## config.mk

```make
export PLATFORM = ihp-sg13g2
export DESIGN_NAME = uart_transmitter
export DESIGN_NICKNAME = d
export VERILOG_FILES = /design/src/rtl/uart_pkg.sv /design/src/rtl/uart_baud_gen.sv /design/src/rtl/uart_transmitter.sv
export SDC_FILE = /design/constraint.sdc
export NUM_CORES = 1
export LEC_CHECK = 0
export BUFFER_PORTS_ARGS = -buffer_cell sg13g2_buf_4
export CORE_MARGIN = 30
export CORE_UTILIZATION = 43
export CTS_CLUSTER_DIAMETER = 150
export CTS_CLUSTER_SIZE = 7
export DETAILED_ROUTE_END_ITERATION = 8
export PLACE_DENSITY = 0.67
export SETUP_SLACK_MARGIN = 0.15
export SLEW_MARGIN = 20
export SYNTH_ARGS = -nofsm -noshare
export SYNTH_HDL_FRONTEND = slang
export SYNTH_SLANG_ARGS = --single-unit
```

## constraint.sdc

```tcl
create_clock -name clk -period 1.4 [get_ports clk]
set_clock_uncertainty 0.05 [all_clocks]
set_input_delay 0.14 -clock clk [delete_from_list [all_inputs] [get_ports clk]]
set_output_delay 0.14 -clock clk [all_outputs]
set_load 0.02 [all_outputs]
```

## src/rtl/uart_pkg.sv

```systemverilog
`default_nettype none
// ============================================================================
// Module      : uart_pkg
// Description : Shared UART definitions: state encoding, data width and the
//               baud tick calculation used by both transmitter and receiver.
// Revision    : 1.0 - initial release
// ============================================================================
package uart_pkg;

  // Frame sequencer states; PARITY is reachable only in the parity build.
  typedef enum logic [2:0] {
    IDLE   = 3'd0,
    START  = 3'd1,
    DATA   = 3'd2,
    PARITY = 3'd3,
    STOP   = 3'd4
  } uart_state_e;

  localparam int DATA_BITS = 8;

  // Clocks per serial bit, truncated toward zero.
  function automatic int baud_tick_calc(input int clk_freq, input int baud_rate);
    return clk_freq / baud_rate;
  endfunction

endpackage
`default_nettype wire

```

## src/rtl/uart_baud_gen.sv

```systemverilog
`default_nettype none
// ============================================================================
// Module      : uart_baud_gen
// Description : Bit-period timer. Counts 0..BAUD_TICK-1 while enabled and
//               flags the last cycle of each bit period with bit_end_o.
//               clear_i restarts the period from zero.
// Revision    : 1.0 - initial release
// ============================================================================
module uart_baud_gen #(
  parameter int BAUD_TICK = 10
) (
  input  logic clk,
  input  logic rst_n,
  input  logic clear_i,
  input  logic enable_i,
  output logic bit_end_o
);

  localparam int CNT_W = (BAUD_TICK > 1) ? $clog2(BAUD_TICK) : 1;
  localparam logic [CNT_W-1:0] LAST = CNT_W'(BAUD_TICK - 1);

  logic [CNT_W-1:0] cnt_q;
  logic [CNT_W-1:0] cnt_d;

  // Next count: clear wins, otherwise wrap at the end of each bit period.
  always_comb begin
    cnt_d = cnt_q;
    if (clear_i) begin
      cnt_d = '0;
    end else if (enable_i) begin
      cnt_d = (cnt_q == LAST) ? '0 : cnt_q + CNT_W'(1);
    end
  end

  // Counter register.
  always_ff @(posedge clk or negedge rst_n) begin
    if (!rst_n) begin
      cnt_q <= '0;
    end else begin
      cnt_q <= cnt_d;
    end
  end

  assign bit_end_o = enable_i && !clear_i && (cnt_q == LAST);

endmodule
`default_nettype wire

```

## src/rtl/uart_transmitter.sv

```systemverilog
`default_nettype none
// ============================================================================
// Module      : uart_transmitter
// Description : UART transmitter, 8N1 by default. Accepts a byte on a
//               valid/ready handshake and shifts it out LSB first with a
//               start and stop bit. tx is driven from a register.
//               Build option: define UART_TX_PARITY_EN to insert a parity
//               bit (even, or odd when PARITY_ODD = 1) after the last data bit.
// Revision    : 1.0 - initial release
// ============================================================================
module uart_transmitter
  import uart_pkg::*;
#(
  parameter int CLK_FREQ   = 100_000_000,
  parameter int BAUD_RATE  = 9600,
  parameter int BAUD_TICK  = baud_tick_calc(CLK_FREQ, BAUD_RATE),
  parameter int PARITY_ODD = 0
) (
  input  logic       clk,
  input  logic       rst_n,
  input  logic [7:0] tx_data,
  input  logic       tx_valid,
  output logic       tx_ready,
  output logic       tx,
  output logic       tx_busy,
  output logic       tx_done
);

  localparam logic [2:0] LAST_BIT = 3'(DATA_BITS - 1);

  uart_state_e          state_q, state_d;
  logic [DATA_BITS-1:0] shift_q, shift_d;
  logic [2:0]           bit_cnt_q, bit_cnt_d;
  logic                 tx_q, tx_d;
  logic                 done_q, done_d;

  logic accept;
  logic bit_end;
  logic parity_bit;

  assign accept = tx_valid && (state_q == IDLE);

  uart_baud_gen #(
    .BAUD_TICK (BAUD_TICK)
  ) u_baud_gen (
    .clk       (clk),
    .rst_n     (rst_n),
    .clear_i   (accept),
    .enable_i  (state_q != IDLE),
    .bit_end_o (bit_end)
  );

`ifdef UART_TX_PARITY_EN
  // Unshifted copy of the accepted byte, used only for the parity bit.
  logic [DATA_BITS-1:0] data_q, data_d;

  assign data_d     = accept ? tx_data : data_q;
  assign parity_bit = (^data_q) ^ (PARITY_ODD != 0);

  // Latched-byte register for the parity calculation.
  always_ff @(posedge clk or negedge rst_n) begin
    if (!rst_n) begin
      data_q <= '0;
    end else begin
      data_q <= data_d;
    end
  end
`else
  logic unused_parity_odd;

  assign parity_bit        = 1'b1;
  assign unused_parity_odd = (PARITY_ODD != 0);
`endif

  // Frame sequencing: next state, shift register, bit counter and done pulse.
  always_comb begin
    state_d   = state_q;
    shift_d   = shift_q;
    bit_cnt_d = bit_cnt_q;
    done_d    = 1'b0;
    case (state_q)
      IDLE: begin
        if (accept) begin
          state_d   = START;
          shift_d   = tx_data;
          bit_cnt_d = '0;
        end
      end
      START: begin
        if (bit_end) begin
          state_d = DATA;
        end
      end
      DATA: begin
        if (bit_end) begin
          if (bit_cnt_q == LAST_BIT) begin
`ifdef UART_TX_PARITY_EN
            state_d = PARITY;
`else
            state_d = STOP;
`endif
            bit_cnt_d = '0;
          end else begin
            bit_cnt_d = bit_cnt_q + 3'd1;
            shift_d   = {1'b0, shift_q[DATA_BITS-1:1]};
          end
        end
      end
`ifdef UART_TX_PARITY_EN
      PARITY: begin
        if (bit_end) begin
          state_d = STOP;
        end
      end
`endif
      STOP: begin
        if (bit_end) begin
          state_d = IDLE;
          done_d  = 1'b1;
        end
      end
      default: begin
        state_d = IDLE;
      end
    endcase
  end

  // Line level for the coming cycle follows the state being entered, so tx
  // changes on the same edge as the state and never glitches.
  always_comb begin
    tx_d = 1'b1;
    case (state_d)
      START:   tx_d = 1'b0;
      DATA:    tx_d = shift_d[0];
      PARITY:  tx_d = parity_bit;
      default: tx_d = 1'b1;
    endcase
  end

  // State and datapath registers; reset returns the line to idle-high.
  always_ff @(posedge clk or negedge rst_n) begin
    if (!rst_n) begin
      state_q   <= IDLE;
      shift_q   <= '0;
      bit_cnt_q <= '0;
      tx_q      <= 1'b1;
      done_q    <= 1'b0;
    end else begin
      state_q   <= state_d;
      shift_q   <= shift_d;
      bit_cnt_q <= bit_cnt_d;
      tx_q      <= tx_d;
      done_q    <= done_d;
    end
  end

  assign tx       = tx_q;
  assign tx_done  = done_q;
  assign tx_ready = (state_q == IDLE);
  assign tx_busy  = (state_q != IDLE);

endmodule
`default_nettype wire

```

Word-level counts from Yosys, hierarchy flattened:

Cells that the tools add are included.

* equality and inequality tests: 10
* add/subtract/negate cells: 2
* mux-type cells: 20
* reductions and logical operators: 10

Operators with widths (number)
* two-way mux 14 bit: 3
* two-way mux 3 bit: 8
* two-way mux 8 bit: 3
* one-hot mux 8 bit (2 select lines): 1
* adder 14 x 1 -> 14 bit (second input constant): 1
* == test 14 bit (second input constant): 1
* one-hot mux 3 bit (4 select lines): 1
* == test 3 x 1 -> 1 bit (second input constant): 2
* == test 3 x 2 -> 1 bit (second input constant): 2
* == test 3 bit (second input constant): 2
* one-hot mux 3 bit (2 select lines): 1
* inequality test 2 bit (second input constant): 2
* AND reduction 4 bit: 1
* nonzero test 2 bit: 2
* adder 3 x 1 -> 3 bit (second input constant): 1
* logical AND 1 bit: 3
* logical NOT 3 bit: 1
* AND reduction 3 bit: 1
* nonzero test 3 bit: 1
* two-way mux 1 bit: 2
* inequality test 2 x 1 -> 1 bit (second input constant): 1
* one-hot mux 1 bit (2 select lines): 1
* logical NOT 1 bit: 1

* bits of input ports: 11
* register bits: 30
* logic and storage cells: 49
* output and inout bits: 4

Logic depth before layout (Yosys ltp):

Gate-level depths: netlist (run 1).

* depth in word-level cells: 9
* gate-level depth with buffers: 7

Modules after synthesis:

From an unflattened synthesis (run 1), not the netlist that was laid out.

* cells, all modules: 179
* area, all modules: 2964.4 µm²

By module, submodules not included
* uart_baud_gen: instances 1, sequential area each 685.8 µm², cells each 92, area an instance 1491.4 µm²
* uart_transmitter: instances 1, sequential area each 783.8 µm², cells each 87, area an instance 1473.0 µm²

Least setup slack after synthesis (run 1):

Ideal clock, no wire load.

* kind: flip-flop to flip-flop
* start: register u_baud_gen.cnt_q[0]
* end: register u_baud_gen.cnt_q[13]
* required time: 1.222 ns
* setup slack: 0.089 ns
* period minus slack after synthesis: 1.311 ns
* arrival: 1.133 ns
* library setup time: 0.128 ns
* path buffers: 0
* stages on the path, launching flop included: 6
* path through: dfrbpq_1 nand4_1 nor4_1 and2_1 nand4_1 o21ai_1

* longest elaborated chain between the ends: 4
* elaborated cells on any way between the ends: 5

RTL lines
* from (decl): line uart_baud_gen.sv:22 `logic [CNT_W-1:0] cnt_q;`
* from (signal assigned): line uart_baud_gen.sv:40 `cnt_q <= cnt_d;`
* adder 14 x 1 -> 14 bit / == test 14 bit (equally long branches): line uart_baud_gen.sv:31 `cnt_d = (cnt_q == LAST) ? '0 : cnt_q + CNT_W'(1);`
* two-way mux 14 bit (*): line uart_baud_gen.sv:31
* two-way mux 14 bit (*): line uart_baud_gen.sv:30 `end else if (enable_i) begin`
* two-way mux 14 bit (*): line uart_baud_gen.sv:28 `if (clear_i) begin`

Mark *: on every way between the ends. The rest lies on a longest branch, timed or not. The select of a mux whose other input is x is not followed.
A chain may end at the register's enable or synchronous reset.

Final worst setup path (run 1):

* start: register u_baud_gen.cnt_q[1]
* end: register shift_q[7]

* longest elaborated chain between the ends: 4

RTL lines
* == test 14 bit: line uart_baud_gen.sv:44 `assign bit_end_o = enable_i && !clear_i && (cnt_q == LAST);`
* logical AND 1 bit: line uart_baud_gen.sv:44
* inequality test 2 bit (no line)
* AND reduction 4 bit (no line)
* to (signal assigned): line uart_transmitter.sv:150 `shift_q <= shift_d;`
* to (decl): line uart_transmitter.sv:32 `logic [DATA_BITS-1:0] shift_q, shift_d;`

No other way between the ends.

==> run metrics, run 1 <==
First-pass DRT Iterations 4; Final Hold Viols 0; share of layout cells above drive strength 1 21.10%; CP cell instances nand4_1, buf_2, nor3_2, nand3_1, a21oi_2, buf_2, o21ai_1; delay-heaviest family, CP simple AND/OR/NAND/NOR gates; Worst Path Buf+Inv 2; max incr delay on CP 0.21 ns; max_slew headroom 91.36%; CP Class reg2reg; DR top layer Metal4; die width 140.9 um; Yosys cell types 27; worst slew pin tran 0.2167 ns; H-tree levels 3; CTS buffer count 9; Post-layout nets 243; Initial Util 43.99%; drt drc 0; first-pass GRT wire length 8596 um; n_diodes 0; Avg Inst Size Synth 16.00 um2; Setup Viol. Count Final 0; Seq/Total Area, Yosys 52.20%; antenna violations before repair 0; IO Pins 15; CP Capture Type flop; max-fanout violation count 0; Iter 0 DRT Violations 116; CTS tree done; P&R area growth vs syn 23.90%; min-delay worst type in2reg; Worst setup SP type flop; status completed; most frequent CP cell buf_2; total congestion overflow 0; final worst slack 0.1386 ns; Crit path depth 7; Via-to-Cell Ratio 6.338; Pwr Density 654.2 nW/um2; Detail Route Antenna Nets 0; hold path cells 3; worst-path fanout max 6; Synth Net Count 187; critical path arrival 1.31 ns; fin. max-slew vios 0; total track usage 3.855%; DR WL Metal4 332 um; CTS Buffer Depth 2; RSZ-0062 raised after global routing yes; CTS hold repair buffers 0; setup_tns 0 ns; max_cap viols 0; Vert. Die Dim 140.9 um; placeable core region 6401 um2; root buffer cell buf_4; Die Area 19860 um2; Metal3 wire len 2256 um; clock transition at the registers of the reported paths 0.04 ns; Metal2 WL 2999 um; Tmin final 1.261 ns; Slowest cell on crit path dfrbpq_2; YS warnings 1; register bit total from synthesis 30; vias in the first global route 1460; Rows 21; maximum VDD drop 4461 uV; Port-buffer cells 14; post-route clock period utilization 90.10%; DP Wirelength 3967 um; Post-Syn Area 2816 um2; largest net degree at the start of global routing 9; Fmax 0.7928 GHz; RePlAce Congestion 0.4734; Leak Pwr 0.1969 uW; Post-Syn Instances 176; via total after detailed routing 1502; clock latency on the worst-skew pair 0.22 ns; Avg WL per Cell 23.58 um; pre-CTS setup slack 0.08745 ns; Tap Count 0; Sink Count 30; Worst Reg-to-Reg Cells 7; WL final 5588 um; WP data required 1.45 ns
-- worst paths after layout --
| path | from | to | slack [ns] |
|---|---|---|---|
| hold / removal | tx_data[7] | shift_q[7]$_DFFE_PN0P_ | 0.03 |
| setup / recovery | u_baud_gen.cnt_q[1]$_DFFE_PN0P_ | shift_q[7]$_DFFE_PN0P_ | 0.14 |
| min in group asynchronous | rst_n | shift_q[0]$_DFF_PN0_ | 0.08 |
| hold reg to reg | shift_q[4]$_DFFE_PN0P_ | shift_q[4]$_DFFE_PN0P_ | 0.25 |
| setup reg to reg | u_baud_gen.cnt_q[1]$_DFFE_PN0P_ | shift_q[7]$_DFFE_PN0P_ | 0.14 |
| max in group asynchronous | rst_n | state_q[1]$_DFF_PN0_ | 0.94 |
-- cells by family (layout without fill, tap and decap cells) --
kind of cell	Yosys count	in the layout	synth area share, %
AOI/OAI and AO/OA	60	60	21.00
xor gates and xnor gates	3	3	1.547
buffers and inverters	23	84	4.962
DFF	30	30	52.20
and+or+nand+nor	60	60	20.30
-- cells in the mapped netlist --
cell type   n  area share [%]
dfrbpq_1   30              52
o21ai_1    27             8.7
inv_1      19             3.7
a21oi_1    18             5.8
nand2_1    10             2.6
nand3_1    10             3.2
nor2_1     10             2.6
a22oi_1     7             2.7
nand4_1     6             2.3
a21o_1      5             2.3
and2_1      4             1.3
nand2b_1    4             1.3
nor3_1      4             1.3
and4_1      3             1.5
buf_1       3            0.77
a221oi_1    2             1.0
nor3_2      2             1.2
nor4_1      2            0.77
xor2_1      2             1.0
a21oi_2     1            0.52
and3_1      1            0.45
buf_4       1            0.52
nand3b_1    1            0.45
or2_1       1            0.32
or3_1       1            0.45
or4_2       1            0.58
xnor2_1     1            0.52
-- per-stage QoR --
stage                     cells  util [%]  cell area (um2)  total power [uW]  hold WS (ns)
after floorplan             176         -             2821              1642        0.1856
after global placement      205     48.89             3130              1736        0.2268
after detailed placement    205     48.89             3130              1756        0.2441
after CTS                   225     52.49             3360              2259       0.02628
after global routing        237     54.51             3489              2377       0.01833
final                       237     54.51             3489              2282       0.03266
-- layout make-up --
type                       instances  area [um2]
clock buffer                      14       166.9
sequential                        30        1477
timing repair buffer              49       479.0
multi-input combinational        123        1250
inverter                          19       105.2
fill                             372        2912
clock inverter                     2       10.89
-- layer usage --
layer | GRT usage (%) | vias up
Metal1 | - | 775
Metal2 | 9.671 | 673
Metal3 | 6.031 | 54
Metal4 | 0.1378 | 0
Metal5 | 0 | -
-- state kept, by name, indices dropped and copies added, names as in the netlist --
signal	cells
shift_q	8
bit_cnt_q	3
state_q	3
u_baud_gen.cnt_q	14
tx	1
tx_done	1
-- repair_timing --
item,in CTS,in global routing
setup buffers,4,12
endpoints found under the hold margin,0,0
resized for setup,6,11
pin swaps,6,12
endpoints found under the setup margin,16,28
-- power by group --
group	internal (uW)	switching [uW]	total [uW]
combinational	133	152	285
sequential	1390	116	1510
clock	279	212	491
-- cell usage in the layout, fill, tap and decap left out, types with 2 or more instances in the layout --
cell,count
xor2_1,2
nor2_2,2
buf_4,24
a21o_1,5
nor3_1,3
inv_1,20
buf_1,31
a21oi_1,17
and4_1,2
nor3_2,3
nand4_1,6
dfrbpq_2,4
o21ai_1,27
a221oi_1,2
nand3_1,10
a21oi_2,2
nand2_1,9
nor2_1,8
a22oi_1,7
and2_1,3
nand2b_1,3
dfrbpq_1,26
buf_2,8
-- tightest hold or removal path, delay by kind of cell --
family                 cells  cell delay (ns)
and+or+nand+nor            1             0.03
AOI/OAI and AO/OA          1             0.04
buffers and inverters      1             0.06
Power figures use the tool's default switching activity.
==> run 2: changes to the inputs <==
CORE_ASPECT_RATIO = 1.75   (was not set)
CORE_MARGIN = not set   (was 30)
CORE_UTILIZATION = 30   (was 43)
PLACE_DENSITY = 0.5   (was 0.67)
SYNTH_HIERARCHICAL = 1   (was not set)
==> run 2 against run 1 <==
The flow now finishes with violations (negative setup slack). Core utilization fell by 16 points. Area after synthesis grew 5.3%. Non-clock buffer count up 13. Maximum frequency down 12%. Sequential power is 28% lower. Worst setup slack lost 0.17 ns. Critical path depth rose by 2. Cell count up 5.9%. Critical path type unchanged. Critical endpoint is now shift_q[1]$_DFFE_PN0P_.
==> run metrics, run 2 <==
Rows 34 (was 21); Detail Route Antenna Nets 0 (unchanged); CTS buffer count 9 (unchanged); min-delay worst type in2reg (unchanged); Tmin final 1.429 ns (was 1.261 ns); via total after detailed routing 1475 (was 1502); total track usage 4.748% (was 3.855%); worst-path fanout max 7 (was 6); first-pass GRT wire length 9396 um (was 8596 um); root buffer cell buf_4 (unchanged); most common cell after layout, fill and taps aside buf_1 (unchanged); Vert. Die Dim 166.5 um (was 140.9 um); fin. max-slew vios 0 (unchanged); CTS hold repair buffers 0 (unchanged); DP Wirelength 4286 um (was 3967 um); Tap Count 0 (unchanged); Setup Viol. Count Final 9 (was 0); n_diodes 0 (unchanged); vias in the first global route 1499 (was 1460); Pwr Density 434.9 nW/um2 (was 654.2 nW/um2); clock latency on the worst-skew pair 0.23 ns (was 0.22 ns); RSZ-0062 raised after global routing yes (unchanged); Avg Inst Size Synth 16.56 um2 (was 16.00 um2); Fillers 647 (was 372); Largest register FFs 14 (unchanged); Post-layout nets 257 (was 243); max_cap viols 0 (unchanged); final worst slack -0.02873 ns (was 0.1386 ns); P&R area growth vs syn 25.64% (was 23.90%); Synth area leaders dfrbpq_1 (50%), o21ai_1 (5.2%), nor4_2 (3.7%) (was dfrbpq_1 (52%), o21ai_1 (8.7%), a21oi_1 (5.8%)); most frequent cell after synthesis dfrbpq_1 (unchanged); largest registers u_baud_gen/cnt_q (14), shift_q (8) (was u_baud_gen.cnt_q (14), shift_q (8)); worst slew pin tran 0.2097 ns (was 0.2167 ns); Worst setup SP type flop (unchanged); Die Area 18340 um2 (was 19860 um2); WL final 5557 um (was 5588 um); multi-input logic area 1363 um2 (was 1250 um2); largest net degree at the start of global routing 9 (unchanged); max-fanout violation count 0 (unchanged); clock transition at the registers of the reported paths 0.04 ns (about the same); CP Capture Type flop (unchanged); Sink Count 30 (unchanged); total congestion overflow 0 (unchanged); Leak Pwr 0.3817 uW (was 0.1969 uW); Post-Syn Instances 179 (was 176); max_slew headroom 91.64% (was 91.36%); WP data required 1.46 ns (was 1.45 ns); Synth Flop Type dfrbpq_1 (unchanged); register bit total from synthesis 30 (unchanged); placeable core region 9624 um2 (was 6401 um2); Iter 0 DRT Violations 66 (was 116); failing checks negative setup slack; Seq. cell area 1475 um2 (was 1477 um2); Final Hold Viols 0 (unchanged); First-pass DRT Iterations 4 (unchanged); cell accounting for the most synthesized area dfrbpq_1 (unchanged); critical path arrival 1.49 ns (was 1.31 ns); H-tree levels 3 (unchanged); YS warnings 4 (was 1); pre-CTS setup slack -0.01767 ns (was 0.08745 ns); Fmax 0.6999 GHz (was 0.7928 GHz); Most flops, register u_baud_gen/cnt_q (was u_baud_gen.cnt_q); share of layout cells above drive strength 1 21.91% (was 21.10%); IO Pins 15 (unchanged); antenna violations before repair 0 (unchanged); Via-to-Cell Ratio 5.876 (was 6.338); RePlAce Congestion 0.4582 (was 0.4734); die width 110.1 um (was 140.9 um); Initial Util 30.81% (was 43.99%); Avg WL per Cell 22.14 um (was 23.58 um); Final Cell Area 3725 um2 (was 3489 um2); Yosys top cell area share 49.58% (was 52.20%); Post-Syn Area 2965 um2 (was 2816 um2); CTS Buffer Depth 2 (unchanged); CTS tree done (unchanged); dpl cell area 3426 um2 (was 3130 um2); post-route clock period utilization 102.1% (was 90.10%); status finished with violations (was completed); Seq/Total Area, Yosys 49.58% (was 52.20%); drt drc 0 (unchanged); maximum VDD drop 2929 uV (was 4461 uV); most frequent cells in the layout buf_1 (42), dfrbpq_1 (27), buf_4 (24), o21ai_1 (17), inv_1 (15) (was buf_1 (31), o21ai_1 (27), dfrbpq_1 (26), buf_4 (24), inv_1 (20)); Synth Net Count 190 (was 187); CP Class reg2reg (unchanged); most frequent cells after synthesis dfrbpq_1 (30), o21ai_1 (17), inv_1 (14), nor2_1 (14), nand2_1 (13) (was dfrbpq_1 (30), o21ai_1 (27), inv_1 (19)); Port-buffer cells 14 (unchanged); Yosys cell types 34 (was 27)
## run 2: cell types whose count changed after synthesis, sizes merged, moves of 5 or more
cell / previous run / this run
xnor2: 1 / 7
nor4: 2 / 7
nor2: 10 / 15
a21oi: 19 / 5
o21ai: 27 / 17
## run 2: path summary, 6_finish.rpt
path | cells after the start | from | endpoint | slack (ns)
hold reg to reg | 2 | shift_q[3]$_DFFE_PN0P_ | shift_q[3]$_DFFE_PN0P_ | 0.25
min in group asynchronous | 1 | rst_n | bit_cnt_q[1]$_DFFE_PN0P_ | 0.07
setup reg to reg | 9 | u_baud_gen/cnt_q[2]$_DFFE_PN0P_ | shift_q[1]$_DFFE_PN0P_ | -0.03
hold / removal | 3 | tx_data[7] | shift_q[7]$_DFFE_PN0P_ | 0.03
setup / recovery | 9 | u_baud_gen/cnt_q[2]$_DFFE_PN0P_ | shift_q[1]$_DFFE_PN0P_ | -0.03
max in group asynchronous | 2 | rst_n | u_baud_gen/cnt_q[10]$_DFFE_PN0P_ | 0.95
## run 2: kinds of logic after synthesis
group           count (synthesis)  share of synthesized area [%]
flops                          30                          49.58
compound gates                 36                          12.23
buf+inv                        21                          5.325
simple gates                   81                          27.48
xor+xnor                       11                          5.386
## run 2: repair_timing
item / CTS / global route
setup endpoints to repair: 14 / 25
setup buffers: 7 / 2
gates resized for setup: 5 / 8
pin swaps: 3 / 4
## run 2: worst max-delay path, cell delays in order, from the launching register on
cell	delay (ns)
dfrbpq_1	0.19
nand4_1	0.14
or3_1	0.19
nor4_2	0.14
buf_1	0.11
nor2b_2	0.12
nand2_2	0.07
a22oi_1	0.13
buf_8	0.11
o21ai_1	0.07
## run 2: stage by stage
step / cells / util [%] / hold WS, ns / power [uW] / setup TNS [ns]
global placement: 226 / 35.60 / 0.2394 / 1125 / -0.08241
CTS: 249 / 38.24 / 0.01499 / 1638 / 0
global route: 251 / 38.71 / 0.006586 / 1683 / -0.9486
finish: 251 / 38.71 / 0.02502 / 1620 / -0.1243
floorplan: 179 / - / 0.1856 / 1095 / -2.074
detailed placement: 226 / 35.60 / 0.2420 / 1125 / -0.04819
## run 2: final cells by class
type | instances | area share [%]
clock buffer | 14 | 4.481
clock inverter | 2 | 0.2923
inverter | 15 | 2.387
multi-input combinational | 128 | 36.58
sequential | 30 | 39.60
timing repair buffer | 62 | 16.66
## run 2: where the power goes
part	internal [uW]	switching, uW
Clock	279	228
Combinational	15.0	14.3
Sequential	1080	0
## run 2: layer usage
layer	up-vias	wire (um)	global-route usage (%)	part of all wire [%]
Metal1	793	-	-	-
Metal2	654	3618	14.08	65
Metal3	28	1851	5.941	33
Metal4	0	87	0	1.6
Metal5	-	0	0	0
==> run 3: changes to the inputs <==
CORE_ASPECT_RATIO = not set   (was 1.75)
CORE_UTILIZATION = 45   (was 30)
PLACE_DENSITY = 0.69   (was 0.5)
==> run 3 against run 2 <==
The flow now finishes without violations. Sequential power barely moved. Maximum frequency up 4.4%. Cell count unchanged. Routed wire length decreased by 1.3%. Via count increased by 4.9%. Core utilization increased by 20 points. Power decreased by 0.41%. Combinational power is essentially flat. Worst setup slack gained 0.061 ns. Non-clock buffer count did not move.
==> run metrics, run 3 (synthesis gave the netlist of run 2 again) <==
Detail Route Antenna Nets 0 (unchanged); Worst Reg-to-Reg Cells 8 (was 9); maximum VDD drop 4773 uV (was 2929 uV); fin. max-slew vios 0 (unchanged); n_diodes 0 (unchanged); Final Hold Viols 0 (unchanged); Setup Viol. Count Final 0 (was 9); largest registers u_baud_gen/cnt_q (14), shift_q (8) (unchanged); CTS buffer count 9 (unchanged); combinational share of power 1.8% (about the same); hold path cells 3 (unchanged); Slowest cell on crit path dfrbpq_1 (unchanged); Net Sw Frac 14.65% (was 14.98%); Die Area 13500 um2 (was 18340 um2); CP Class reg2reg (unchanged); largest net degree at the start of global routing 9 (unchanged); clock share of power 31.0% (was 31.3%); Port-buffer cells 14 (unchanged); First-pass DRT Iterations 4 (unchanged); Iter 0 DRT Violations 84 (was 66); Sequential Power Share 67.1% (was 66.9%); Initial Util 46.32% (was 30.81%); share of layout cells above drive strength 1 23.11% (was 21.91%); Fillers 334 (was 647); min-delay worst type in2reg (unchanged); Rows 21 (was 34); dpl cell area 3391 um2 (was 3426 um2); Via-to-Cell Ratio 6.163 (was 5.876); R2R Path End shift_q[5]$_DFFE_PN0P_ (was shift_q[1]$_DFFE_PN0P_); max_cap viols 0 (unchanged); Most flops, register u_baud_gen/cnt_q (unchanged); Tap Count 0 (unchanged); Largest register FFs 14 (unchanged); Tmin final 1.368 ns (was 1.429 ns); status completed (was finished with violations); placeable core region 6401 um2 (was 9624 um2); clock latency on the worst-skew pair 0.22 ns (was 0.23 ns); CTS hold repair buffers 0 (unchanged); root buffer cell buf_4 (unchanged); die width 116.2 um (was 110.1 um); Hold Crit Start tx_data[7] (unchanged); Psw 236.4 uW (was 242.7 uW); Leak Pwr 0.1867 uW (was 0.3817 uW); IO Pins 15 (unchanged); worst slew pin tran 0.2445 ns (was 0.2097 ns); Post-layout nets 257 (unchanged); Hold Path Sink shift_q[7]$_DFFE_PN0P_ (unchanged); r2r setup slk 0.03 ns (was -0.03 ns); first-pass GRT wire length 8726 um (was 9396 um); worst-path fanout max 7 (unchanged); WP data required 1.45 ns (was 1.46 ns); Fmax 0.7310 GHz (was 0.6999 GHz); final worst slack 0.03209 ns (was -0.02873 ns); DP Wirelength 3836 um (was 4286 um); Metal3 wire len 2274 um (was 1851 um); pre-CTS setup slack -0.01609 ns (was -0.01767 ns); post-route clock period utilization 97.71% (was 102.1%); RSZ-0062 raised after global routing yes (unchanged); max_slew headroom 90.25% (was 91.64%); Worst setup SP type flop (unchanged); setup_tns 0 ns (was -0.1243 ns); minimum hold slack 0.03619 ns (was 0.02502 ns); Sink Count 30 (unchanged); Pwr Density 426.1 nW/um2 (was 434.9 nW/um2); clock transition at the registers of the reported paths 0.04 ns (about the same); DR WL Metal4 337 um (was 87 um); max incr delay on CP 0.19 ns (about the same); most frequent cells in the layout buf_1 (43), dfrbpq_1 (27), buf_4 (24), o21ai_1 (17), inv_1 (15) (was buf_1 (42), dfrbpq_1 (27), buf_4 (24), o21ai_1 (17), inv_1 (15)); CP cell instances nand4_1, or3_1, nor4_2, nor2b_2, nand2_2, a22oi_1, buf_8, o21ai_1 (was nand4_1, or3_1, nor4_2, buf_1, nor2b_2, nand2_2, a22oi_1, buf_8, o21ai_1); RePlAce Congestion 0.4922 (was 0.4582); antenna violations before repair 0 (unchanged); Vert. Die Dim 116.2 um (was 166.5 um); vias in the first global route 1505 (was 1499); Avg WL per Cell 21.84 um (was 22.14 um); Metal2 WL 2870 um (was 3618 um); via total after detailed routing 1547 (was 1475); total congestion overflow 0 (unchanged); most common cell after layout, fill and taps aside buf_1 (unchanged); total track usage 5.748% (was 4.748%); r2r startpoint u_baud_gen/cnt_q[3]$_DFFE_PN0P_ (was u_baud_gen/cnt_q[2]$_DFFE_PN0P_); max-fanout violation count 0 (unchanged); P&R area growth vs syn 27.72% (was 25.64%); drt drc 0 (unchanged); CP Capture Type flop (unchanged); CTS tree done (unchanged); Final Cell Area 3787 um2 (was 3725 um2); critical path arrival 1.42 ns (was 1.49 ns); H-tree levels 3 (unchanged); WL final 5482 um (was 5557 um); CTS Buffer Depth 2 (unchanged); P_int 1377 uW (about the same)
## run 3: area by class of cell
class                           count  area (um2)  area share, %
Clock inverter                      2       10.89         0.2875
Timing Repair Buffer               62       655.0          17.30
Sequential cell                    30        1475          38.96
Inverter                           15       88.91          2.348
Multi-Input combinational cell    128        1390          36.70
Clock buffer                       14       166.9          4.408
## run 3: metal layers
layer   up-vias  global-route usage, %  part of all wire, %
Metal5        -                      0                    0
Metal4        0                0.03512                  6.1
Metal3       52                  8.583                   41
Metal2      704                  15.28                   52
Metal1      791                      -                    -
## run 3: worst max-delay path, delay by kind of cell, from the launching register on
kind	cells	cell delay, ns
DFF	1	0.19
buffers and inverters	1	0.12
AOI/OAI and AO/OA	2	0.20
and+or+nand+nor	5	0.69
## run 3: how the worst max path moves through the flow
stage                                startpoint                       end  slack, ns  cells past startpoint
5_1_grt         u_baud_gen/cnt_q[3]$_DFFE_PN0P_              tx$_DFF_PN1_      -0.12                      8
3_3_place_gp   u_baud_gen/cnt_q[11]$_DFFE_PN0P_  bit_cnt_q[2]$_DFFE_PN0P_       0.01                      8
4_1_cts         u_baud_gen/cnt_q[0]$_DFFE_PN0P_    shift_q[5]$_DFFE_PN0P_       0.02                      8
2_1_floorplan  u_baud_gen/cnt_q[11]$_DFFE_PN0P_              tx$_DFF_PN1_      -0.27                      8
3_5_place_dp    u_baud_gen/cnt_q[2]$_DFFE_PN0P_    shift_q[5]$_DFFE_PN0P_      -0.02                      8
6_report        u_baud_gen/cnt_q[3]$_DFFE_PN0P_    shift_q[5]$_DFFE_PN0P_       0.03                      8
## run 3: stage by stage
| step | cells | power (uW) | util (%) |
|---|---|---|---|
| 3_5_place_dp | 223 | 1125 | 52.98 |
| 4_1_cts | 246 | 1626 | 56.86 |
| 5_1_grt | 251 | 1668 | 59.16 |
| 3_3_place_gp | 223 | 1124 | 52.98 |
| 6_report | 251 | 1614 | 59.16 |
| 2_1_floorplan | 179 | 1095 | - |
## run 3: what timing repair did
item                                    in CTS  in global routing
setup buffers                                7                  5
gates cloned                                 0                  0
endpoints found under the setup margin      13                 23
pin swaps                                    8                 12
gates resized for setup                      7                 16
## run 3: power by group through the flow
stage,logic [uW],clock network [uW],registers (uW)
finish,29.6,501,1080
detailed placement,30.0,0,1090
global placement,29.0,0,1090
floorplan,0.0188,0,1100
global route,32.3,554,1080
CTS,30.0,513,1080
